This design was run with modified .lib files in place of the original ASAP7 PDK's. Gate delays, capacitances and power were changed (see the excerpt below), so these are not the results of the original ASAP7. The PDK's .lef, .gds and wire RC files are unchanged.

**config.mk**
```make
export PLATFORM = asap7
export DESIGN_NAME = mips_regfile_sb
export DESIGN_NICKNAME = d
export VERILOG_FILES = /design/src/rtl/mips_rf_pkg.sv /design/src/rtl/mips_rf_word.sv /design/src/rtl/mips_regfile_sb.sv
export SDC_FILE = /design/constraint.sdc
export NUM_CORES = 2
export LEC_CHECK = 0
export ABC_AREA = 1
export BUFFER_PORTS_ARGS = -buffer_cell BUFx4_ASAP7_75t_R
export CORE_MARGIN = 1
export CORE_UTILIZATION = 50
export CORNER = WC
export CTS_CLUSTER_DIAMETER = 5
export CTS_CLUSTER_SIZE = 16
export DETAILED_ROUTE_END_ITERATION = 8
export GPL_TIMING_DRIVEN = 0
export PLACE_DENSITY = 0.73
export SLEW_MARGIN = 5
export SYNTH_ARGS = -nofsm -noshare
export SYNTH_HDL_FRONTEND = slang
export SYNTH_HIERARCHICAL = 1
export SYNTH_MINIMUM_KEEP_SIZE = 0
export SYNTH_SLANG_ARGS = --single-unit
export TNS_END_PERCENT = 20
export WC_NLDM_LIB_FILES = /design/modified/asap7sc7p5t_AO_RVT_SS_nldm_211120.lib /design/modified/asap7sc7p5t_INVBUF_RVT_SS_nldm_220122.lib /design/modified/asap7sc7p5t_OA_RVT_SS_nldm_211120.lib /design/modified/asap7sc7p5t_SIMPLE_RVT_SS_nldm_211120.lib /design/modified/asap7sc7p5t_SEQ_RVT_SS_nldm_220123.lib
```
**constraint.sdc**
```tcl
# times in ps, capacitances in fF
create_clock -name clock -period 355 [get_ports clock]
set_clock_uncertainty 15 [all_clocks]
set_input_delay 53.25 -clock clock [delete_from_list [all_inputs] [get_ports clock]]
set_output_delay 53.25 -clock clock [all_outputs]
set_load 2 [all_outputs]
```
**src/rtl/mips_rf_pkg.sv**
```systemverilog
// Shared constants and types for the scoreboarded MIPS register file.
package mips_rf_pkg;

    localparam int DEFAULT_DATA_WIDTH = 32;
    localparam int DEFAULT_NUM_REGS   = 32;

    // Register 0 always reads as zero and is never busy.
    localparam int ZERO_REG = 0;

    typedef logic [DEFAULT_DATA_WIDTH-1:0] rf_word_t;

    // True when a register address selects the hardwired zero register.
    function automatic logic is_zero_reg(input int unsigned addr);
        return addr == ZERO_REG;
    endfunction

endpackage

```
**src/rtl/mips_rf_word.sv**
```systemverilog
// One architectural register plus its pending-write scoreboard bit.
module mips_rf_word
    import mips_rf_pkg::*;
#(
    parameter int DATA_WIDTH = DEFAULT_DATA_WIDTH
) (
    input  logic                  clock,
    input  logic                  reset,
    input  logic                  wr_en,
    input  logic [DATA_WIDTH-1:0] wr_data,
    input  logic                  mark_en,
    output logic [DATA_WIDTH-1:0] data_out,
    output logic                  pending_out
);

    logic [DATA_WIDTH-1:0] data_d;
    logic [DATA_WIDTH-1:0] data_q;
    logic                  pending_d;
    logic                  pending_q;

    // Next-state: a write clears the pending bit; a mark (younger instruction) wins over it.
    always_comb begin
        // NOTE: every variable gets its hold value first so no path leaves it unassigned (no latch).
        data_d    = data_q;
        pending_d = pending_q;
        if (wr_en) begin
            data_d    = wr_data;
            pending_d = 1'b0;
        end
        if (mark_en) begin
            pending_d = 1'b1;
        end
    end

    // State register with synchronous reset that overrides any write or mark in the same cycle.
    always_ff @(posedge clock) begin
        // NOTE: this storage is individual flops, not a RAM macro, so clearing it on reset is legal and cheap.
        if (reset) begin
            // NOTE: non-blocking assignments so all flops update together at the edge.
            data_q    <= '0;
            pending_q <= 1'b0;
        end else begin
            data_q    <= data_d;
            pending_q <= pending_d;
        end
    end

    assign data_out    = data_q;
    assign pending_out = pending_q;

endmodule

```
**src/rtl/mips_regfile_sb.sv**
```systemverilog
// Parametrised MIPS register file: two combinational read ports, one write port,
// optional write-to-read bypass and a per-register pending-write scoreboard.
module mips_regfile_sb
    import mips_rf_pkg::*;
#(
    parameter int DATA_WIDTH = DEFAULT_DATA_WIDTH,
    parameter int NUM_REGS   = DEFAULT_NUM_REGS,
    parameter int ADDR_WIDTH = $clog2(NUM_REGS),
    parameter bit BYPASS     = 1'b1
) (
    input  logic                  clock,
    input  logic                  reset,
    input  logic                  RegWrite,
    input  logic [ADDR_WIDTH-1:0] WriteAddr,
    input  logic [DATA_WIDTH-1:0] WriteData,
    input  logic                  MarkPending,
    input  logic [ADDR_WIDTH-1:0] MarkAddr,
    input  logic [ADDR_WIDTH-1:0] SelA,
    input  logic [ADDR_WIDTH-1:0] SelB,
    output logic [DATA_WIDTH-1:0] OutA,
    output logic [DATA_WIDTH-1:0] OutB,
    output logic                  BusyA,
    output logic                  BusyB,
    output logic                  AnyBusy
);

    logic [DATA_WIDTH-1:0] reg_data [NUM_REGS];
    logic [NUM_REGS-1:0]   pending;

    // Register 0 is a constant: no storage, never busy.
    assign reg_data[ZERO_REG] = '0;
    assign pending[ZERO_REG]  = 1'b0;

    // Storage for registers 1..NUM_REGS-1, each with its own decoded enables.
    for (genvar i = 1; i < NUM_REGS; i++) begin : g_word
        localparam logic [ADDR_WIDTH-1:0] IDX = ADDR_WIDTH'(i);

        logic wr_en;
        logic mark_en;

        assign wr_en   = RegWrite    && (WriteAddr == IDX);
        assign mark_en = MarkPending && (MarkAddr  == IDX);

        mips_rf_word #(
            .DATA_WIDTH (DATA_WIDTH)
        ) u_word (
            .clock       (clock),
            .reset       (reset),
            .wr_en       (wr_en),
            .wr_data     (WriteData),
            .mark_en     (mark_en),
            .data_out    (reg_data[i]),
            .pending_out (pending[i])
        );
    end

    // Read port A: stored value, optionally overridden by the resolving write this cycle.
    always_comb begin
        OutA  = reg_data[SelA];
        BusyA = pending[SelA];
        if (BYPASS && RegWrite && (WriteAddr == SelA) && !is_zero_reg(32'(SelA))) begin
            OutA  = WriteData;
            BusyA = 1'b0;
        end
    end

    // Read port B: identical to port A, independent address.
    always_comb begin
        OutB  = reg_data[SelB];
        BusyB = pending[SelB];
        if (BYPASS && RegWrite && (WriteAddr == SelB) && !is_zero_reg(32'(SelB))) begin
            OutB  = WriteData;
            BusyB = 1'b0;
        end
    end

    // Stored scoreboard summary; a same-cycle resolving write is not reflected here.
    assign AnyBusy = |pending;

endmodule

```
**asap7_excerpts/config.mk**
```make
# Some lines of asap7/config.mk
# The design's config.mk overrides what is set with ?=.
export DONT_USE_CELLS          = *x1p*_ASAP7* *xp*_ASAP7*
export DONT_USE_CELLS          += SDF* ICG*
export MIN_ROUTING_LAYER       ?= M2
export MIN_CLK_ROUTING_LAYER   ?= M4
export MAX_ROUTING_LAYER       ?= M7
```
**asap7_excerpts/tech.lef**
```lef
# Some lines of asap7/lef/asap7_tech_1x_201209.lef
LAYER M2
  TYPE ROUTING ;
  DIRECTION HORIZONTAL ;
  WIDTH 0.018 ;
  PITCH 0.045 0.036 ;
END M2
LAYER M3
  TYPE ROUTING ;
  DIRECTION VERTICAL ;
  PITCH 0.036 ;
  WIDTH 0.018 ;
END M3
LAYER M4
  TYPE ROUTING ;
  DIRECTION HORIZONTAL ;
  PITCH 0.048 ;
  WIDTH 0.024 ;
END M4
LAYER M5
  TYPE ROUTING ;
  DIRECTION VERTICAL ;
  PITCH 0.048 ;
  WIDTH 0.024 ;
END M5
LAYER M6
  TYPE ROUTING ;
  DIRECTION HORIZONTAL ;
  PITCH 0.064 ;
  WIDTH 0.032 ;
END M6
LAYER M7
  TYPE ROUTING ;
  DIRECTION VERTICAL ;
  PITCH 0.064 ;
  WIDTH 0.032 ;
  TYPE ROUTING ;
  DIRECTION VERTICAL ;
END M7
# Some lines of asap7/lef/asap7sc7p5t_28_R_1x_220121a.lef
SITE asap7sc7p5t
  CLASS CORE ;
  SIZE 0.054 BY 0.270 ;
END asap7sc7p5t
```
**asap7_excerpts/setRC.tcl**
```tcl
# Some lines of asap7/setRC.tcl
# Resistance in kohm and capacitance in fF, per um of wire. Final timing uses extracted values instead.
set_layer_rc -layer M2 -resistance 4.62311E-02 -capacitance 1.84542E-01
set_layer_rc -layer M3 -resistance 3.63251E-02 -capacitance 1.53955E-01
set_layer_rc -layer M4 -resistance 2.03083E-02 -capacitance 1.89434E-01
set_layer_rc -layer M5 -resistance 1.93005E-02 -capacitance 1.71593E-01
set_layer_rc -layer M6 -resistance 1.18619E-02 -capacitance 1.76146E-01
set_layer_rc -layer M7 -resistance 1.25311E-02 -capacitance 1.47030E-01
set_wire_rc -signal -resistance 3.23151E-02 -capacitance 1.73323E-01
set_wire_rc -clock -resistance 5.13971E-02 -capacitance 1.44549E-01
```
**asap7_excerpts/modified/cells.lib**
```liberty
/* Modified .lib (not the original ASAP7 values) */
/* An excerpt, not the whole library; the values are the modified ones that the flow read. It holds,
   for a selection of cell families, the type with the most total area after synthesis. Some cells
   of the worst setup path after synthesis are included. Some of that path's arcs have their delay
   table, with only the index points near the path's slews and loads. Where several tables fit an
   arc's edges, the slowest sets its delay; tables that set no delay on this path are left out. The
   other tables are samples, cut to their first index points. All files have the units and
   conditions of the first. Other cells, attributes and tables are omitted. */
/* /design/modified/asap7sc7p5t_AO_RVT_SS_nldm_211120.lib (modified) */
library (asap7sc7p5t_AO_RVT_SS_nldm_211120) {
  delay_model : table_lookup;
  capacitive_load_unit (1,ff);
  leakage_power_unit : "1pW";
  time_unit : "1ps";
  voltage_unit : "1V";
  nom_voltage : 0.63;
  lu_table_template (delay_template_7x7_x1) {
    variable_1 : input_net_transition;
    variable_2 : total_output_net_capacitance;
  }
  power_lut_template (power_template_7x7_x1) {
    variable_1 : input_transition_time;
    variable_2 : total_output_net_capacitance;
  }
  cell (AO21x2_ASAP7_75t_R) {
    area : 0.10206;
    pin (Y) {
      direction : output;
      function : "(A1 * A2) + (B)";
      max_capacitance : 92.16;
      timing () {
        related_pin : "B";
        timing_sense : positive_unate;
        timing_type : combinational;
        when : "(!A1 * A2)";
        cell_fall (delay_template_7x7_x1) {
          index_1 ("10, 20");
          index_2 ("1.44, 2.88, 5.76");
          values ( \
            "27.0215, 30.6417, 36.5722", \
            "28.6224, 32.2481, 38.1846" \
          );
        }
      }
    }
    pin (A1) {
      direction : input;
      capacitance : 0.700336;
    }
    pin (A2) {
      direction : input;
      capacitance : 0.720373;
    }
    pin (B) {
      direction : input;
      capacitance : 0.721192;
    }
  }
  cell (AOI21x1_ASAP7_75t_R) {
    area : 0.11664;
    leakage_power () {
      value : 2550.37;
    }
    pin (Y) {
      direction : output;
      function : "(!A1 * !B) + (!A2 * !B)";
      max_capacitance : 23.04;
      internal_power () {
        related_pin : "B";
        when : "(!A1 * !A2)";
        rise_power (power_template_7x7_x1) {
          index_1 ("5, 10, 20");
          index_2 ("0.36, 0.72");
          values ( \
            "0.240782, 0.243731", \
            "0.236633, 0.238196", \
            "0.231844, 0.233383" \
          );
        }
      }
    }
    pin (A1) {
      direction : input;
      capacitance : 1.40005;
    }
    pin (A2) {
      direction : input;
      capacitance : 1.20408;
    }
    pin (B) {
      direction : input;
      capacitance : 1.45024;
    }
  }
}
/* /design/modified/asap7sc7p5t_INVBUF_RVT_SS_nldm_220122.lib (modified) */
library (asap7sc7p5t_INVBUF_RVT_SS_nldm_211120) {
  lu_table_template (delay_template_7x7_x1) {
    variable_1 : input_net_transition;
    variable_2 : total_output_net_capacitance;
  }
  cell (BUFx12f_ASAP7_75t_R) {
    area : 0.26244;
    leakage_power () {
      value : 11994.3;
    }
    pin (Y) {
      direction : output;
      function : "A";
      max_capacitance : 368.64;
    }
    pin (A) {
      direction : input;
      capacitance : 2.00173;
    }
  }
  cell (BUFx2_ASAP7_75t_R) {
    area : 0.0729;
    pin (Y) {
      direction : output;
      function : "A";
      max_capacitance : 92.16;
      timing () {
        related_pin : "A";
        timing_sense : positive_unate;
        timing_type : combinational;
        cell_fall (delay_template_7x7_x1) {
          index_1 ("5, 10, 20");
          index_2 ("2.88, 5.76, 11.52");
          values ( \
            "23.2829, 28.9706, 39.383", \
            "24.4616, 30.1573, 40.5804", \
            "27.077, 32.7652, 43.2066" \
          );
        }
      }
    }
    pin (A) {
      direction : input;
      capacitance : 0.46598;
    }
  }
  cell (INVx1_ASAP7_75t_R) {
    area : 0.04374;
    leakage_power () {
      value : 728.373;
    }
    pin (Y) {
      direction : output;
      function : "!A";
      max_capacitance : 46.08;
      timing () {
        related_pin : "A";
        timing_sense : negative_unate;
        timing_type : combinational;
        cell_rise (delay_template_7x7_x1) {
          index_1 ("5, 10, 20");
          index_2 ("0.72, 1.44");
          values ( \
            "10.9296, 16.0856", \
            "12.8761, 18.0676", \
            "16.731, 22.0317" \
          );
        }
      }
    }
    pin (A) {
      direction : input;
      capacitance : 0.572978;
    }
  }
}
/* /design/modified/asap7sc7p5t_OA_RVT_SS_nldm_211120.lib (modified) */
library (asap7sc7p5t_OA_RVT_SS_nldm_211120) {
  lu_table_template (delay_template_7x7_x1) {
    variable_1 : input_net_transition;
    variable_2 : total_output_net_capacitance;
  }
  cell (OAI21x1_ASAP7_75t_R) {
    area : 0.11664;
    leakage_power () {
      value : 1928.3;
    }
    pin (Y) {
      direction : output;
      function : "(!A1 * !A2) + (!B)";
      max_capacitance : 46.08;
      timing () {
        related_pin : "A1";
        timing_sense : negative_unate;
        timing_type : combinational;
        cell_rise (delay_template_7x7_x1) {
          index_1 ("5, 10");
          index_2 ("0.72, 1.44");
          values ( \
            "17.6812, 23.1523", \
            "19.3318, 24.777" \
          );
        }
      }
    }
    pin (A1) {
      direction : input;
      capacitance : 1.38812;
    }
    pin (A2) {
      direction : input;
      capacitance : 1.1804;
    }
    pin (B) {
      direction : input;
      capacitance : 1.57621;
    }
  }
}
/* /design/modified/asap7sc7p5t_SIMPLE_RVT_SS_nldm_211120.lib (modified) */
library (asap7sc7p5t_SIMPLE_RVT_SS_nldm_211120) {
  lu_table_template (delay_template_7x7_x1) {
    variable_1 : input_net_transition;
    variable_2 : total_output_net_capacitance;
  }
  power_lut_template (power_template_7x7_x1) {
    variable_1 : input_transition_time;
    variable_2 : total_output_net_capacitance;
  }
  cell (AND2x2_ASAP7_75t_R) {
    area : 0.08748;
    leakage_power () {
      value : 4675.01;
    }
    pin (Y) {
      direction : output;
      function : "(A * B)";
      max_capacitance : 92.16;
      timing () {
        related_pin : "B";
        timing_sense : positive_unate;
        timing_type : combinational;
        cell_fall (delay_template_7x7_x1) {
          index_1 ("5, 10, 20");
          index_2 ("1.44, 2.88");
          values ( \
            "24.2079, 28.2139", \
            "25.6134, 29.6111", \
            "28.6523, 32.648" \
          );
        }
      }
    }
    pin (A) {
      direction : input;
      capacitance : 0.420646;
    }
    pin (B) {
      direction : input;
      capacitance : 0.460965;
    }
  }
  cell (NAND2x1_ASAP7_75t_R) {
    area : 0.08748;
    pin (Y) {
      direction : output;
      function : "(!A) + (!B)";
      max_capacitance : 46.08;
      timing () {
        related_pin : "A";
        timing_sense : negative_unate;
        timing_type : combinational;
        cell_rise (delay_template_7x7_x1) {
          index_1 ("10, 20");
          index_2 ("0.72, 1.44, 2.88");
          values ( \
            "12.2307, 15.7551, 22.625", \
            "14.8352, 18.3382, 25.2083" \
          );
        }
      }
    }
    pin (A) {
      direction : input;
      capacitance : 1.24861;
    }
    pin (B) {
      direction : input;
      capacitance : 1.248;
    }
  }
  cell (NAND2x2_ASAP7_75t_R) {
    area : 0.1458;
    leakage_power () {
      value : 2060.19;
    }
    pin (Y) {
      direction : output;
      function : "(!A) + (!B)";
      max_capacitance : 92.16;
      internal_power () {
        related_pin : "B";
        rise_power (power_template_7x7_x1) {
          index_1 ("5, 10");
          index_2 ("1.44, 2.88, 5.76");
          values ( \
            "0.37391, 0.385284, 0.393374", \
            "0.362531, 0.376233, 0.382453" \
          );
        }
      }
    }
    pin (A) {
      direction : input;
      capacitance : 2.41815;
    }
    pin (B) {
      direction : input;
      capacitance : 2.57978;
    }
  }
  cell (NOR2x1_ASAP7_75t_R) {
    area : 0.08748;
    leakage_power () {
      value : 2042.32;
    }
    pin (Y) {
      direction : output;
      function : "(!A * !B)";
      max_capacitance : 46.08;
      timing () {
        related_pin : "B";
        timing_sense : negative_unate;
        timing_type : combinational;
        cell_fall (delay_template_7x7_x1) {
          index_1 ("10, 20");
          index_2 ("0.72, 1.44, 2.88, 5.76");
          values ( \
            "9.13259, 12.0071, 17.5144, 28.299", \
            "11.9037, 14.8464, 20.3344, 31.1932" \
          );
        }
      }
    }
    pin (A) {
      direction : input;
      capacitance : 0.968411;
    }
    pin (B) {
      direction : input;
      capacitance : 0.984324;
    }
  }
  cell (OR2x2_ASAP7_75t_R) {
    area : 0.08748;
    leakage_power () {
      value : 2624.8;
    }
    pin (Y) {
      direction : output;
      function : "(A) + (B)";
      max_capacitance : 92.16;
      timing () {
        related_pin : "A";
        timing_sense : positive_unate;
        timing_type : combinational;
        cell_rise (delay_template_7x7_x1) {
          index_1 ("5, 10, 20");
          index_2 ("1.44, 2.88");
          values ( \
            "17.4931, 21.0514", \
            "18.7559, 22.3108", \
            "21.1486, 24.6943" \
          );
        }
      }
    }
    pin (A) {
      direction : input;
      capacitance : 0.435191;
    }
    pin (B) {
      direction : input;
      capacitance : 0.447875;
    }
  }
  cell (XOR2x2_ASAP7_75t_R) {
    area : 0.16038;
    leakage_power () {
      value : 3818.17;
    }
    pin (Y) {
      direction : output;
      function : "(A * !B) + (!A * B)";
      max_capacitance : 92.16;
      timing () {
        related_pin : "B";
        timing_sense : negative_unate;
        timing_type : combinational;
        when : "A";
        cell_rise (delay_template_7x7_x1) {
          index_1 ("5, 10, 20");
          index_2 ("1.44, 2.88");
          values ( \
            "45.6472, 51.3213", \
            "47.2737, 52.9529", \
            "50.6271, 56.3111" \
          );
        }
      }
    }
    pin (A) {
      direction : input;
      capacitance : 0.931981;
    }
    pin (B) {
      direction : input;
      capacitance : 0.991272;
    }
  }
}
/* /design/modified/asap7sc7p5t_SEQ_RVT_SS_nldm_220123.lib (modified) */
library (asap7sc7p5t_SEQ_RVT_SS_nldm_220123) {
  lu_table_template (delay_template_7x7) {
    variable_1 : input_net_transition;
    variable_2 : total_output_net_capacitance;
  }
  power_lut_template (passive_power_template_7x1) {
    variable_1 : input_transition_time;
  }
  cell (DFFHQNx1_ASAP7_75t_R) {
    area : 0.2916;
    leakage_power () {
      value : 3620.48;
    }
    pin (QN) {
      direction : output;
      function : "IQN";
      max_capacitance : 46.08;
      timing () {
        related_pin : "CLK";
        timing_sense : non_unate;
        timing_type : rising_edge;
        cell_rise (delay_template_7x7) {
          index_1 ("5, 10, 20");
          index_2 ("0.72, 1.44, 2.88");
          values ( \
            "49.6033, 55.105, 64.1137", \
            "50.9044, 56.4023, 65.4152", \
            "53.5541, 59.0485, 68.0581" \
          );
        }
      }
    }
    pin (CLK) {
      direction : input;
      capacitance : 0.585096;
      internal_power () {
        when : "(!D * !QN)";
        fall_power (passive_power_template_7x1) {
          index_1 ("5, 10");
          values ( \
            "0.884552, 0.88043" \
          );
        }
      }
    }
    pin (D) {
      direction : input;
      capacitance : 0.687391;
    }
    ff (IQN,IQNN) {
      clocked_on : "CLK";
      next_state : "!D";
    }
  }
}
```
(results with the modified .lib)
# --- Word level (Yosys, flattened, before mapping) ---
# Index checks and enable logic that the tools add are counted.
classes:
  n_lt_le_gt_ge: 4
  n_eq_ne: 64
  n_mux: 76
  bitwise: 2
  n_reduce_logical: 102
ops:
  columns: ["cell", "n"]
  rows:
  - ["binary-select mux 32 bit (select 5 bit)", 2]
  - ["2-to-1 mux 32 bit", 6]
  - ["== test 5 bit (second input constant)", 32]
  - ["== test 5 x 4 -> 1 bit (second input constant)", 16]
  - ["logical AND 1 bit", 66]
  - ["2-to-1 mux 1 bit", 66]
  - ["nonzero test 2 bit", 31]
  - ["== test 5 x 3 -> 1 bit (second input constant)", 8]
  - ["OR reduction 31 bit", 1]
  - ["== test 5 x 2 -> 1 bit (second input constant)", 4]
  - ["greater-or-equal comparator 6 bit (second input constant)", 2]
  - ["less-than comparator 5 x 6 -> 1 bit (second input constant)", 2]
  - ["NOT 5 -> 6 bit", 2]
  - ["binary-select mux 1 bit (select 5 bit)", 2]
  - ["== test 5 x 1 -> 1 bit (second input constant)", 2]
  - ["== test 5 bit", 2]
  - ["logical NOT 5 bit", 2]
  - ["logical NOT 1 bit", 2]
word_totals:
  regBits: 1023
  inputBits: 56
  output_inout_bits: 67
  elab_cells: 310

# --- Depth between registers and ports, before layout ---
depth:
  word_depth: 5
  depth_mapped: 11
  depth_no_buf: 8

# --- Cells and area by module ---
# Netlist, hierarchy kept.
modules_own_cells:
  columns: ["module", "n_inst", "cells_each", "area_each_um2", "seq_area_each_um2"]
  rows:
  - ["mips_rf_word", 31, 176, 24.538, 9.623]
  - ["mips_regfile_sb", 1, 4901, 461.938, 0.000]

# --- Worst setup path after synthesis ---
# No wires, ideal clock.
synth_path:
  path_kind: "input -> output"
  start: "input SelA[3]"
  end: "output OutA[24]"
  t_arrival_ps: 265.0
  required_time_ps: 286.8
  path_slack_ps: 21.8
  path_stages: 9
  n_path_buf: 3
  cell_sequence: "BUFx2 -> XOR2x2 -> NOR2x1 -> NAND2x1 -> NOR2x1 -> BUFx6f -> BUFx6f -> AND2x2 -> AO21x2"
synth_between:
  elab_chain_cells: 5
  elab_cells_between_ends: 10
  classes_between: "1 x eq/ne; 4 x mux; 1 x bitwise; 4 x reduce/logical"
synth_lines:
  columns: ["item", "line", "rtl"]
  rows:
  - ["from (decl)", "mips_regfile_sb.sv:18", "input logic [ADDR_WIDTH-1:0] SelA,"]
  - ["NOT 5 -> 6 bit (implied by the code)", "mips_regfile_sb.sv:59", "OutA = reg_data[SelA];"]
  - ["binary-select mux 32 bit (select 5 bit)", "mips_regfile_sb.sv:59", null]
  - ["2-to-1 mux 32 bit (implied by the code) (2 in a row)", "mips_regfile_sb.sv:59", null]
  - ["2-to-1 mux 32 bit (*)", "mips_regfile_sb.sv:61", "if (BYPASS && RegWrite && (WriteAddr == SelA) && !is_zero_reg(32'(SelA))) begin"]
  - ["to (decl)", "mips_regfile_sb.sv:20", "output logic [DATA_WIDTH-1:0] OutA,"]
# Mark *: on every way between the ends. The rest lies on a longest branch, timed or not. The select of a mux whose other input is x is not followed.

# --- Worst setup path after layout ---
layout_path:
  start: "input SelA[1]"
  end: "output OutA[12]"
# The elaborated chain is that of the path after synthesis.

# --- The excerpt's cells in the synthesized netlist ---
synth_cells_by_type:
  columns: ["lib_cell", "n", "total_area_um2"]
  rows:
  - ["DFFHQNx1", 1023, 298.307]
  - ["AOI21x1", 2102, 245.177]
  - ["NAND2x2", 931, 135.740]
  - ["NAND2x1", 1264, 110.575]
  - ["OR2x2", 1121, 98.065]
  - ["INVx1", 1399, 61.192]
  - ["BUFx12f", 190, 49.864]
  - ["NOR2x1", 399, 34.905]
  - ["BUFx2", 202, 14.726]
  - ["AND2x2", 164, 14.347]
  - ["OAI21x1", 36, 4.199]
  - ["AO21x2", 32, 3.266]
  - ["XOR2x2", 2, 0.321]
  - ["types not in the excerpt (24)", 1492, 151.938]
  - ["total", 10357, 1222.620]

# --- Worst setup path after synthesis, arc by arc ---
# No wires, ideal clock.
synth_launch:
  path_kind: "input -> output"
  input_arrival_ps: 53.2
synth_arcs:
  columns: ["lib_cell", "pins", "edges", "in_slew_ps", "fanout", "output_load_fF", "arc_delay_ps"]
  rows:
  - ["BUFx2", "A to Y", "fall to fall", 0.0, 5, 2.96, 22.3]
  - ["XOR2x2", "B to Y", "fall to rise", 16.0, 1, 0.98, 47.5]
  - ["NOR2x1", "B to Y", "rise to fall", 16.1, 1, 1.20, 12.8]
  - ["NAND2x1", "A to Y", "fall to rise", 15.7, 1, 0.98, 15.0]
  - ["NOR2x1", "B to Y", "rise to fall", 18.4, 2, 1.49, 14.6]
  - ["BUFx6f", "A to Y", "fall to fall", 17.8, 10, 6.82, 23.4]
  - ["BUFx6f", "A to Y", "fall to fall", 13.5, 10, 7.57, 22.8]
  - ["AND2x2", "B to Y", "fall to fall", 14.4, 1, 0.72, 24.9]
  - ["AO21x2", "B to Y", "fall to fall", 10.3, 1, 2.00, 28.5]
synth_capture:
  t_arrival_ps: 265.0
  required_time_ps: 286.8
  path_slack_ps: 21.8

(results with the modified .lib)
==> results.sh <==
export IMPL_totalWireLength_mm=42.72
export IMPL_async_flop_share_pct=0
export IMPL_die_y_microns=51.45
export IMPL_pwr_share_comb_pct=13.0
export IMPL_violations="setup timing"
export IMPL_fin_crit_sh_pct=134.6
export IMPL_outcome="finished, violations left"
export IMPL_cts_tree="built"
export IMPL_avgSynthCellArea_sq_um=0.1180
export IMPL_finalHoldViolCount=0
export IMPL_placed_area_sq_um=1271
export IMPL_grt_pass1_wl_mm=57.77
export IMPL_nFillCells=12080
export IMPL_critPathLaunchType="primary input"
export IMPL_hold_path_class="primary input to flop"
export IMPL_firstDrtPassIters=6
export IMPL_gp_congestion=0.7365
export IMPL_ys_ff_latch=1023
export IMPL_final_util_pct=57.41
export IMPL_drtIter0Drc=1615
export IMPL_crit_fanout=10
export IMPL_p_sw_w=0.003063
export IMPL_fin_ws_ps=-122.9
export IMPL_post_drt_wl_per_cell_microns=3.742
export IMPL_final_cells=11420
export IMPL_maxSlewHeadroom_pct=13.49
export IMPL_final_nets=10870
export IMPL_synth_area_top_cells="DFFHQNx1 (24%), AOI21x1 (20%), NAND2x2 (11%)"
export IMPL_synthesis_area_sq_um=1223
export IMPL_hold_ws_ps=1.660
export IMPL_pwr_share_seq_pct=37.9
export IMPL_rsz0062_at_grt="yes"
export IMPL_die_x_microns=51.45
export IMPL_clk_path_buf_depth=3
export IMPL_die_area_sq_um=2647
export IMPL_worst_pin_slew_ps=276.8
export IMPL_worst_setup_path_end_kind="output port"
export IMPL_clock_sinks=1023
export IMPL_syn2layout_area_growth_pct=14.02
export IMPL_seq_area_frac_synth_pct=24.40
export IMPL_diodes=0
export IMPL_sw_frac_of_total_pct=21.42
export IMPL_placed_cells=10990
export IMPL_clk_pin_slew_ps=12
export IMPL_drive_above_1_share_pct=37.13
export IMPL_synth_cell_types=37
export IMPL_first_global_vias=83220
export IMPL_setup_viol=67
export IMPL_cellPowerDensity_nw_per_um2=10260
export IMPL_design_area_sq_um=1394
export IMPL_yosys_warnings=63
export IMPL_total_power_w=0.01430
export IMPL_antenna_left=0
export IMPL_path_class="primary input to output port"
export IMPL_hpwl_mm=32.80
export IMPL_peakVddDrop_v=0.006248
export IMPL_slew_viol_final=0
export IMPL_boundaryPins=123
export IMPL_grtUsageTotal_pct=18.73
export IMPL_cp_data_arrival_time_ps=410
export IMPL_syn_nets=10410
export IMPL_grt_max_degree=34
export IMPL_initial_core_util_pct=50.35
export IMPL_drc=0
export IMPL_htree_levels=4
export IMPL_clockRootBuffer="BUFx16f"
export IMPL_overflow=0
export IMPL_yosys_top_cells_count="AOI21x1 (2102), INVx1 (1399), NAND2x1 (1264)"
export IMPL_cts_inserted_buffers=167
export IMPL_portBuffers=107
export IMPL_vias_per_cell=8.270
export IMPL_rows=182
export IMPL_dr_total_vias=94410
export IMPL_syn_instance_count=10360
export IMPL_maxCapViolations=0
export IMPL_fmax_mhz=2092
export IMPL_fin_crit_ps=477.9
export IMPL_intPower_w=0.01121
export IMPL_yosysTopAreaCell="DFFHQNx1"
export IMPL_clkPwrFrac_pct=49.1
export IMPL_synth_ff_type="DFFHQNx1"
export IMPL_cp_data_required_time_ps=287
export IMPL_yosysMostFrequentCell="AOI21x1"
export IMPL_insertion_delay_ps=109
export IMPL_yosys_area_top_type_share_pct=24.40
export IMPL_core_area_sq_um=2428
export IMPL_p_leak_nw=24300
layout make-up:
class,count,area [sq um],area share (%)
Buffer,812,113.4,8.134
Clock inverter,138,27.89,2.001
Inverter,1410,66.15,4.745
Tap cell,456,13.30,0.9539
Timing Repair Buffer,292,45.58,3.270
Multi-Input combinational cell,7112,753.8,54.08
Sequential cell,1023,298.3,21.40
Clock buffer,173,75.55,5.420
metal layers:
metal | wire length, microns | GRT usage [%] | vias up
M1 | - | - | 33250
M2 | 13350 | 37.97 | 51620
M3 | 19790 | 36.85 | 7989
M4 | 6712 | 9.527 | 1379
M5 | 2252 | 6.410 | 149
M6 | 535 | 1.918 | 19
M7 | 81 | 0.1658 | -
path summary, 6_finish.rpt:
| path | from | endpoint | slack [ps] | depth (start not counted) |
|---|---|---|---|---|
| hold reg to reg | g_word[3].u_word/pending_out$_SDFFE_PP0P_ | g_word[3].u_word/pending_out$_SDFFE_PP0P_ | 51 | 2 |
| setup reg to reg | g_word[17].u_word/data_out[0]$_SDFFE_PP0P_ | g_word[17].u_word/data_out[0]$_SDFFE_PP0P_ | 200 | 3 |
| hold / removal | WriteData[1] | g_word[7].u_word/data_out[1]$_SDFFE_PP0P_ | 2 | 4 |
| setup / recovery | SelA[1] | OutA[12] | -123 | 12 |
cells by family (layout without fill, tap and decap cells):
| kind of cell | Yosys count | in the layout | share of synthesized area (%) |
|---|---|---|---|
| compound gates | 2891 | 2891 | 26.16 |
| xor+xnor | 3 | 3 | 0.04055 |
| buf+inv | 2222 | 2825 | 14.11 |
| flops | 1023 | 1023 | 24.40 |
| simple gates | 4218 | 4218 | 35.29 |
timing repair:
action	4_1_cts	5_1_grt
endpoints found under the setup margin	67	67
setup buffers	34	11
gates resized for setup	359	154
hold endpoints to repair	913	17
hold buffers	70	5
pin swaps	175	81
layout by cell type, fill, tap and decap left out, types with 84 or more instances in the layout:
cell / n
AOI21x1: 2102
NAND2x1: 1241
INVx1: 1139
OR2x2: 1121
DFFHQNx1: 1023
NAND2x2: 954
AO21x1: 604
NOR2x1: 398
INVx2: 283
BUFx2: 255
BUFx3: 223
BUFx12f: 196
BUFx24: 192
AND2x2: 164
BUFx6f: 154
OR3x1: 134
BUFx4f: 110
BUFx4: 84
worst max-delay path, stage by stage:
cell and delay (ps):
BUFx4 29, INVx3 21, NAND2x2 29, BUFx6f 39
BUFx5 43, NOR2x1 18, NOR2x1 17, AOI21x1 13
NAND2x1 29, AO21x2 42, AO21x2 28, BUFx4 26
power groups by stage:
| stage | registers (W) | logic [W] | clock network (W) |
|---|---|---|---|
| finish | 0.00541 | 0.00187 | 0.00702 |
| global placement | 0.00553 | 0.00167 | 0 |
| CTS | 0.00542 | 0.00181 | 0.00701 |
| detailed placement | 0.00553 | 0.00176 | 0 |
| global route | 0.00541 | 0.00188 | 0.00713 |
| floorplan | 0.00553 | 0.00119 | 0 |
metrics by stage:
stage                     TNS, ps  worst slack, ps
after CTS                   -7476           -120.0
after floorplan                 0            21.79
after global placement     -33592           -164.9
final                       -7178           -122.9
after detailed placement   -32563           -162.2
after global routing        -7318           -118.4
flip-flops by register name, indices dropped and copies added (netlist names):
register and count:
g_word.u_word/pending_out 31, g_word.u_word/data_out 992
Note: power is estimated with default switching activity, not from simulation.
